File: src/rtl/pipe_stage_reg.sv
`default_nettype none
// ============================================================================
// Module      : pipe_stage_reg
// Description : Two-entry in-order skid buffer between pipeline stages with
//               stall/flush control. Perf counters compiled in only when
//               PIPE_STAGE_REG_PERF_EN is defined; otherwise tied to zero.
// Revision    : 1.0 - initial release
// ============================================================================
module pipe_stage_reg #(
    parameter int                 INSTR_W   = 32,
    parameter int                 PAYLOAD_W = 32,
    parameter logic [INSTR_W-1:0] NOP_INSTR = 32'h00000013
) (
    input  logic                 clk,
    input  logic                 rst,
    input  logic                 stall,
    input  logic                 flush,
    input  logic                 in_valid,
    output logic                 in_ready,
    input  logic [INSTR_W-1:0]   in_instr,
    input  logic [PAYLOAD_W-1:0] in_payload,
    output logic                 out_valid,
    input  logic                 out_ready,
    output logic [INSTR_W-1:0]   out_instr,
    output logic [PAYLOAD_W-1:0] out_payload,
    output logic [1:0]           occupancy,
    output logic [31:0]          stall_cycles,
    output logic [31:0]          flush_count
);

    // Encoding equals the number of held entries, so occupancy is the state.
    typedef enum logic [1:0] {
        ST_EMPTY = 2'd0,
        ST_ONE   = 2'd1,
        ST_TWO   = 2'd2
    } state_t;

    state_t               state_q, state_d;
    logic [INSTR_W-1:0]   head_instr_q, head_instr_d;
    logic [PAYLOAD_W-1:0] head_payload_q, head_payload_d;
    logic [INSTR_W-1:0]   skid_instr_q, skid_instr_d;
    logic [PAYLOAD_W-1:0] skid_payload_q, skid_payload_d;

    logic w_accept;
    logic w_send;

    assign out_valid   = (state_q != ST_EMPTY);
    assign in_ready    = !stall && !flush && (state_q != ST_TWO);
    assign w_accept    = in_valid && in_ready;
    assign w_send      = out_valid && out_ready && !stall && !flush;
    assign occupancy   = state_q;
    assign out_instr   = out_valid ? head_instr_q : NOP_INSTR;
    assign out_payload = out_valid ? head_payload_q : '0;

    always_comb begin
        state_d        = state_q;
        head_instr_d   = head_instr_q;
        head_payload_d = head_payload_q;
        skid_instr_d   = skid_instr_q;
        skid_payload_d = skid_payload_q;
        if (flush) begin
            state_d = ST_EMPTY;
        end else begin
            case (state_q)
                ST_EMPTY: begin
                    if (w_accept) begin
                        state_d        = ST_ONE;
                        head_instr_d   = in_instr;
                        head_payload_d = in_payload;
                    end
                end
                ST_ONE: begin
                    if (w_accept && !w_send) begin
                        state_d        = ST_TWO;
                        skid_instr_d   = in_instr;
                        skid_payload_d = in_payload;
                    end else if (!w_accept && w_send) begin
                        state_d = ST_EMPTY;
                    end else if (w_accept && w_send) begin
                        head_instr_d   = in_instr;
                        head_payload_d = in_payload;
                    end
                end
                ST_TWO: begin
                    // in_ready is low here, so only a send can happen.
                    if (w_send) begin
                        state_d        = ST_ONE;
                        head_instr_d   = skid_instr_q;
                        head_payload_d = skid_payload_q;
                    end
                end
                default: state_d = ST_EMPTY;
            endcase
        end
    end

    always_ff @(posedge clk or posedge rst) begin
        if (rst) begin
            state_q        <= ST_EMPTY;
            head_instr_q   <= NOP_INSTR;
            head_payload_q <= '0;
            skid_instr_q   <= NOP_INSTR;
            skid_payload_q <= '0;
        end else begin
            state_q        <= state_d;
            head_instr_q   <= head_instr_d;
            head_payload_q <= head_payload_d;
            skid_instr_q   <= skid_instr_d;
            skid_payload_q <= skid_payload_d;
        end
    end

`ifdef PIPE_STAGE_REG_PERF_EN
    logic [31:0] stall_cycles_q, stall_cycles_d;
    logic [31:0] flush_count_q, flush_count_d;

    always_comb begin
        stall_cycles_d = stall_cycles_q;
        flush_count_d  = flush_count_q;
        if (stall && out_valid && (stall_cycles_q != 32'hFFFF_FFFF)) begin
            stall_cycles_d = stall_cycles_q + 32'd1;
        end
        if (flush && (state_q != ST_EMPTY) && (flush_count_q != 32'hFFFF_FFFF)) begin
            flush_count_d = flush_count_q + 32'd1;
        end
    end

    always_ff @(posedge clk or posedge rst) begin
        if (rst) begin
            stall_cycles_q <= '0;
            flush_count_q  <= '0;
        end else begin
            stall_cycles_q <= stall_cycles_d;
            flush_count_q  <= flush_count_d;
        end
    end

    assign stall_cycles = stall_cycles_q;
    assign flush_count  = flush_count_q;
`else
    assign stall_cycles = '0;
    assign flush_count  = '0;
`endif

endmodule
`default_nettype wire

File: config.mk
export PLATFORM = asap7
export DESIGN_NAME = pipe_stage_reg
export DESIGN_NICKNAME = d
export VERILOG_FILES = /design/src/rtl/pipe_stage_reg.sv
export SDC_FILE = /design/constraint.sdc
export NUM_CORES = 1
export LEC_CHECK = 0
export BUFFER_PORTS_ARGS = -buffer_cell BUFx2_ASAP7_75t_R
export CAP_MARGIN = 30
export CORE_AREA = 1.5 1.5 21.3 13.7
export CORNER = TC
export DETAILED_ROUTE_END_ITERATION = 10
export DIE_AREA = 0 0 22.8 15.2
export GPL_TIMING_DRIVEN = 1
export PLACE_DENSITY = 0.77
export SLEW_MARGIN = 20
export SYNTH_ARGS = -nofsm -noshare
export SYNTH_HDL_FRONTEND = slang
export SYNTH_SLANG_ARGS = --single-unit
File: constraint.sdc
# times in ps, capacitances in fF
create_clock -name clk -period 460 [get_ports clk]
set_input_delay 23 -clock clk [delete_from_list [all_inputs] [get_ports clk]]
set_output_delay 23 -clock clk [all_outputs]
set_load 1 [all_outputs]
# Word-level counts from Yosys, hierarchy flattened

Index checks and enable logic that the tools add are counted.

Bits in registers: 130
Input port bits: 70

Equality and inequality tests: 11
Multiplexer cells: 20
Bitwise operators: 1
Reductions and logical operators: 19

Operators by type and width:

| kind                                                | number |
|---|---|
| two-way mux 32 bit                                  | 12 |
| case mux 32 bit (3 select lines)                    | 2 |
| != test 2 bit, second input constant                | 6 |
| two-way mux 2 bit                                   | 5 |
| logical AND 1 bit                                   | 9 |
| AND reduction 7 bit                                 | 1 |
| != test 3 bit, second input constant                | 2 |
| case mux 2 bit (3 select lines)                     | 1 |
| AND reduction 3 bit                                 | 2 |
| logical NOT 1 bit                                   | 4 |
| != test 4 bit, second input constant                | 1 |
| nonzero test 3 bit                                  | 1 |
| equality test 2 x 1 -> 1 bit, second input constant | 1 |
| equality test 2 bit, second input constant          | 1 |
| logical NOT 2 bit                                   | 1 |
| nonzero test 2 bit                                  | 1 |
| inverter 1 bit                                      | 1 |

# Depth between registers and ports, before layout

Gate-level depths: netlist of run 1.

Depth after elaboration: 10
Depth in mapped cells: 6
Depth with buffers taken out: 4

# Worst setup path before layout of run 1

OpenSTA, ideal clock, no wires.

Kind: flip-flop to flip-flop
From: register state_q[1], in the netlist occupancy[1]
To: register head_instr_q[10]
Setup time: 26.7 ps
Arrival time: 235.3 ps
Setup slack: 197.9 ps
Cell stages (with the launch flop): 7
Buffers on the path: 2
Period minus slack after synthesis: 262.1 ps
Cell sequence: DFFASRHQNx1 > NAND2x1 > OAI21x1 > BUFx2 > BUFx2 > AO211x2 > OAI21x1

Word-level cells in the longest chain between the ends: 8
Elaborated cells between the ends (all ways): 23
Classes of those cells: 8 x eq/ne; 1 x mux; 14 x reduce/logical

RTL lines:

| what                           | RTL line | RTL |
|---|---|---|
| start: declaration             | 38       | `state_t state_q, state_d;` |
| start signal: assignment       | 105      | `state_q <= state_d;` |
| nonzero test 2 bit             | 47       | `assign out_valid = (state_q != ST_EMPTY);` |
| logical AND 1 bit (3 in a row) | 50       | `assign w_send = out_valid && out_ready && !stall && !flush;` |
| logical NOT 1 bit              | 73       | `if (w_accept && !w_send) begin` |
| logical AND 1 bit              | 73       |  |
| != test 2 bit (no line)        | -        |  |
| AND reduction 7 bit (no line)  | -        |  |
| end signal: assignment         | 106      | `head_instr_q <= head_instr_d;` |
| end: declaration               | 39       | `logic [INSTR_W-1:0] head_instr_q, head_instr_d;` |

Several ways; a longest one is shown, not always the timed one.
A chain may end at the register's enable or synchronous reset.

# Worst setup path after layout of run 1

From: register state_q[1], in the netlist occupancy[1]
To: register skid_instr_q[9]

Word-level cells in the longest chain between the ends: 7
Elaborated cells between the ends (all ways): 11
Classes of those cells: 2 x eq/ne; 9 x reduce/logical

RTL lines:

| what                            | RTL line | RTL |
|---|---|---|
| nonzero test 2 bit              | 47       |  |
| logical AND 1 bit (3 in a row)  | 50       |  |
| logical NOT 1 bit               | 73       |  |
| logical AND 1 bit               | 73       |  |
| AND reduction 3 bit (no line) * | -        |  |
| end signal: assignment          | 108      | `skid_instr_q <= skid_instr_d;` |
| end: declaration                | 41       | `logic [INSTR_W-1:0] skid_instr_q, skid_instr_d;` |

Every way passes the cells marked *; elsewhere a longest branch is shown, timed or not.

==> results.txt, run 1 <==
Synth top area share = 42.4%
# fillers = 1,249
mapped cell area = 116 µm²
CTS max path bufs = 2
critical path required time = 525 ps
Worst Path Arrival = 468 ps
R2R depth = 6
Pre-antenna DRT Iters = 3
worst setup path class = reg -> reg
vias in the first global route = 8,577
count of final max-slew check failures = 0
cts bufs inserted = 17
Synth Register Bits = 130
CTS sink count = 130
initial core utilization = 49.5%
Clock power frac = 33.8%
Antenna Nets Post-Route = 0
r2r setup slk = 57 ps
worst-skew pair later-pin latency = 85 ps
Overflow after GRT = 0
P_int = 780 µW
CTS H-tree lvls = 4
normalized max-slew margin = 40.4%
Reg clk slew, reported paths = 16 ps
placed cells = 1,101
Routed Wire Length = 2780 µm
dpl hpwl = 1740 µm
die height = 15.2 µm
gate count after technology mapping = 803
most frequent cells in the layout = 340 x BUFx2, 130 x DFFASRHQNx1, 130 x TIEHIx1
post-CTS sizing = 0
sequential-to-total area share from yosys stat = 42.4%
gp weighted congestion = 0.538
Layout Cells excl Fill = 1,334
Register Area = 49.3 µm²
max_cap viols = 0
smallest hold slack = 4.98 ps
WL per Instance = 2.08 µm
Logic pwr share = 26.1%
largest area contributor in the netlist = DFFASRHQNx1
vias = 9,069
commonest non-fill, non-tap cell in the layout = BUFx2
worst-case vdd ir drop = 3.01 mV
Synth-to-Final Area Change = 27.9%
final setup vio count = 0
Final Hold Vio Count = 0
Synth cell types = 21
RR Startpoint = occupancy[1]
Area contributors post-synth = DFFASRHQNx1 42%, AO211x2 13%, BUFx2 7.0%
setup TNS = 0 ps
FMAX = 2480 MHz
crit path max fanout = 64
DR vias/cell = 6.80
Mean Syn Cell Area = 0.145 µm²
largest net degree at the start of global routing = 73
Sw Ratio = 29.5%
# diodes = 0
NetSw = 326 µW
crit path to = skid_instr_q[9]
Tcrit/Tclk final = 87.7%
DRT iter0 DRCs = 143
# rows = 44
minimum clock period after layout = 403 ps
CTS tree = built
Final Skew = 5.65 ps
CTS Hold Bufs = 201
share of layout cells above drive strength 1 = 41.9%
final core utilization = 63.3%
GRT Resource Usage Total = 9.71%
reg2reg end = skid_instr_q[9]
multi-input logic area = 53.1 µm²
LEAKAGE = 0.108 µW
Die W = 22.8 µm
CTS root buffer = BUFx4
Worst setup EP type = flip-flop
Warnings, synthesis = 1
sequential power share = 40.1%
postcts setup bufs = 0
fin nets = 1,303
power density cells = 7450 nW/µm²
die area = 347 µm²
DR DRC count = 0
Critical Path Start Type = flip-flop
Core ar. = 235 µm²
Port Buffers = 137
I/O Pins = 202
Worst Max-Slew Pin Slew = 191 ps
Critical path origin = occupancy[1]
unrepaired setup endpoints after global routing = false
first-pass GRT wire length = 4380 µm
status = finished clean
Worst Hold Class = in -> async
-- worst max-delay path, cell delays in order (launching register included) --
cell and delay, ps:
DFFASRHQNx1 80, NAND2x1 24, OR5x1 97, BUFx10 56, NAND2x1 33, OA21x2 26, BUFx2 18
-- final cells by class --
cell class	instances	share of cell area (%)
Sequential cell	130	33.2
Clock buffer	28	3.52
Inverter	71	2.13
Tie cell	194	5.71
Tap cell	88	1.73
Clock inverter	4	0.245
Multi-Input combinational cell	465	35.7
Timing Repair Buffer	354	17.8
-- Yosys cell counts (all sizes together) --
library cell and n:
AND2 3, AND4 1, AND3 65, NAND2 69
OAI21 65, BUF 135, XNOR2 1, OA21 65
AOI21 2, TIEHI 1, OR5 1, NOR2 62
AO21 65, OR4 1, OA211 1, DFFASRHQN 130
TIELO 1, AO211 64, INV 71
-- registers in the layout, indices dropped and copies added, names as in the netlist --
name,flops
head_instr_q,32
head_payload_q,32
occupancy,2
skid_instr_q,32
skid_payload_q,32
-- stage by stage --
step | worst slack (ps) | total power (µW) | area [µm²]
CTS | 76.3 | 1110 | 149
detailed placement | 123 | 686 | 128
floorplan | 184 | 649 | 125
finish | 56.6 | 1110 | 149
global placement | 129 | 682 | 128
global route | 60.8 | 1140 | 149
-- cell families after synthesis --
| family | after synthesis | synth area share (%) |
|---|---|---|
| flip-flops | 130 | 42.4 |
| buffers and inverters | 206 | 11.8 |
| AND/OR/NAND/NOR | 202 | 15.3 |
| XOR/XNOR | 1 | 0.138 |
| AO/OA/AOI/OAI | 262 | 30.3 |
| other | 2 | 0.0753 |
-- worst min path at each step --
stage                    from                 end  slack [ps]  cells past startpoint
6_report                  rst    skid_instr_q[29]           5                      4
5_1_grt        in_payload[30]  head_payload_q[30]           4                      6
4_1_cts        in_payload[13]  head_payload_q[13]           5                      6
3_5_place_dp            flush        occupancy[1]          42                      2
3_3_place_gp            flush        occupancy[1]          41                      2
2_1_floorplan           flush        occupancy[1]          18                      1
-- power groups by stage --
stage               logic (µW)  registers [µW]  clock network (µW)
finish                     288             444                 374
global route               304             448                 389
CTS                        287             443                 377
detailed placement         238             449                   0
global placement           234             449                   0
floorplan                  209             441                   0
-- routing by layer --
layer	track usage, %	up-vias	wire [µm]
M6	0	0	0
M1	-	3277	-
M4	2.93	153	304
M3	19.2	678	1310
M5	3.13	0	135
M2	22.2	4961	1030
M7	0	-	0
(Power assumes the default switching activity.)
==> inputs of run 2 (changes only) <==
- CORE_AREA: 1.5 1.5 21.3 13.7 -> 1.5 1.5 21.1 13.5
- DIE_AREA: 0 0 22.8 15.2 -> 0 0 22.6 15
- PLACE_DENSITY: 0.77 -> 0.79
==> run 2 against run 1 <==
Net effect: the run now ends with hold timing unresolved; core utilization up 0.46 points; via count rose by 0.41%; register-to-register slack better by 7 ps; count of clock-buffer cells in the layout fell by 1; maximum frequency fell by 3.0%; worst setup slack worse by 12 ps; clock power decreased by 10%; clock skew barely moved; combinational power hardly changed; final area down 0.37%; final cell count down 0.22%; largest power group unchanged.
==> results.txt, run 2 (synthesis results as in run 1) <==
status = finished with violations
share of layout cells above drive strength 1 = 41.8% (-0.14 points)
die area = 339 µm² (-2.2%)
Worst setup EP type = output port
Final Skew = 5.68 ps (+0.0334 ps)
Logic pwr share = 27.1% (+1.0 points)
worst-case vdd ir drop = 2.53 mV (-16%)
Die W = 22.6 µm (-0.88%)
Reg clk slew, reported paths = 15 ps (about the same)
minimum clock period after layout = 416 ps (+12.4 ps)
worst setup path class = reg -> out
critical path required time = 437 ps (-88 ps)
r2r setup slk = 64 ps (+7 ps)
M4 wire len = 309 µm (+1.6%)
max_cap viols = 0 (unchanged)
vias = 9,106 (+0.41%)
Synth-to-Final Area Change = 27.4%
worst-skew pair later-pin latency = 84 ps (about the same)
fin nets = 1,302 (-0.077%)
NetSw = 320 µW (-1.8%)
Worst Path Arrival = 393 ps (-75 ps)
DRT iter0 DRCs = 218 (+52%)
Port Buffers = 137 (unchanged)
Tcrit/Tclk final = 90.4% (+2.7 points)
post-CTS sizing = 0 (unchanged)
P_int = 752 µW (-3.6%)
cts bufs inserted = 17 (unchanged)
Final Hold Vio Count = 7 (+7)
setup TNS = 0 ps (unchanged)
unrepaired setup endpoints after global routing = false
CTS H-tree lvls = 4 (unchanged)
Core ar. = 232 µm² (-1.1%)
gp weighted congestion = 0.534 (-0.78%)
Clock power frac = 31.4% (-2.4 points)
final core utilization = 63.7% (+0.46 points)
FMAX = 2400 MHz (-3.0%)
I/O Pins = 202 (unchanged)
Place WS = 134 ps (+11.2 ps)
CTS sink count = 130 (unchanged)
M3 WL = 1300 µm (-0.15%)
reg2reg end = skid_payload_q[4]
final setup margin = 44.2 ps (-12.4 ps)
RR Startpoint = occupancy[0]
Pre-antenna DRT Iters = 5 (+2)
Routed Wire Length = 2760 µm (-0.93%)
dpl hpwl = 1690 µm (-2.6%)
final setup vio count = 0 (unchanged)
R2R depth = 5 (-1)
crit path max fanout = 49 (-23%)
sequential power share = 41.5% (+1.4 points)
largest net degree at the start of global routing = 129 (+77%)
LEAKAGE = 0.107 µW (-0.71%)
DR DRC count = 0 (unchanged)
die height = 15 µm (-1.3%)
Overflow after GRT = 0 (unchanged)
DR vias/cell = 6.84 (+0.63%)
Worst Hold Class = in -> async
Worst Max-Slew Pin Slew = 247 ps (+56.6 ps)
failing checks = hold timing
CTS max path bufs = 2 (unchanged)
Sw Ratio = 29.9% (+0.39 points)
# rows = 44 (unchanged)
DRT M2 WL = 1020 µm (-1.7%)
Critical Path Start Type = flip-flop
most frequent cells in the layout = 343 x BUFx2, 130 x DFFASRHQNx1, 130 x TIEHIx1
normalized max-slew margin = 22.7% (-18 points)
GRT Resource Usage Total = 9.71% (about the same)
count of final max-slew check failures = 0 (unchanged)
CTS tree = built
# diodes = 0 (unchanged)
first-pass GRT wire length = 4270 µm (-2.6%)
Antenna Nets Post-Route = 0 (unchanged)
CTS root buffer = BUFx4
vias in the first global route = 8,344 (-2.7%)
smallest hold slack = -7.60 ps (-12.6 ps)
commonest non-fill, non-tap cell in the layout = BUFx2
WL per Instance = 2.07 µm (-0.71%)
initial core utilization = 50.0% (+0.55 points)
power density cells = 7240 nW/µm² (-2.7%)
[run 2: cell types whose count changed in the layout (fill, tap and decap cells not counted), moves of 2 or more]
cell,delta
BUFx6f,-2
INVx4,-2
BUFx2,+3
INVx3,+2
BUFx10,-3
[run 2: routing by layer]
layer / share of wire, % / vias to the layer above / GRT usage (%)
M6: 0 / 0 / 0
M4: 11 / 156 / 2.83
M2: 37 / 4907 / 22.9
M1: - / 3273 / -
M7: 0 / - / 0
M3: 47 / 770 / 18.7
M5: 4.5 / 0 / 3.07
[run 2: critical path: stages (launching register included)]
cell and delay (ps):
DFFASRHQNx1 110, AND2x2 73, BUFx24 50, NOR2x1 21, BUFx2 24
[run 2: worst max path at each step]
stage / startpoint / to
after floorplan: rst / head_instr_q[0]
final: occupancy[0] / out_instr[19]
after detailed placement: occupancy[0] / skid_payload_q[6]
after global routing: occupancy[0] / out_instr[21]
after global placement: occupancy[0] / skid_instr_q[16]
after CTS: occupancy[0] / out_instr[21]
[run 2: cell type report]
class,instances,area [µm²]
clock buffers,27,4.67
clock inverters,3,0.233
fillers,1174,84.2
inverters,71,3.16
multi-input cells,465,53.1
flip-flops and latches,130,49.3
well taps,88,2.57
tie cells,194,8.49
repair buffers,353,26.5
[run 2: power by group through the flow]
| stage | clock, µW | sequential, µW | combinational, µW |
|---|---|---|---|
| 6_report | 336 | 445 | 290 |
| 5_1_grt | 349 | 448 | 305 |
| 2_1_floorplan | 0 | 441 | 209 |
| 3_5_place_dp | 0 | 449 | 239 |
| 4_1_cts | 337 | 444 | 288 |
| 3_3_place_gp | 0 | 449 | 234 |
[run 2: what timing repair did]
action	in CTS	in global routing
endpoints found under the setup margin	0	0
hold buffers	201	0
endpoints found under the hold margin	195	0
setup buffers	0	0
[run 2: through the flow]
stage                     instance area [µm²]  cells  power, µW
after global placement                    128   1100        683
after floorplan                           125    995        649
after CTS                                 148   1331       1070
final                                     148   1331       1070
after global routing                      148   1331       1100
after detailed placement                  128   1100        688
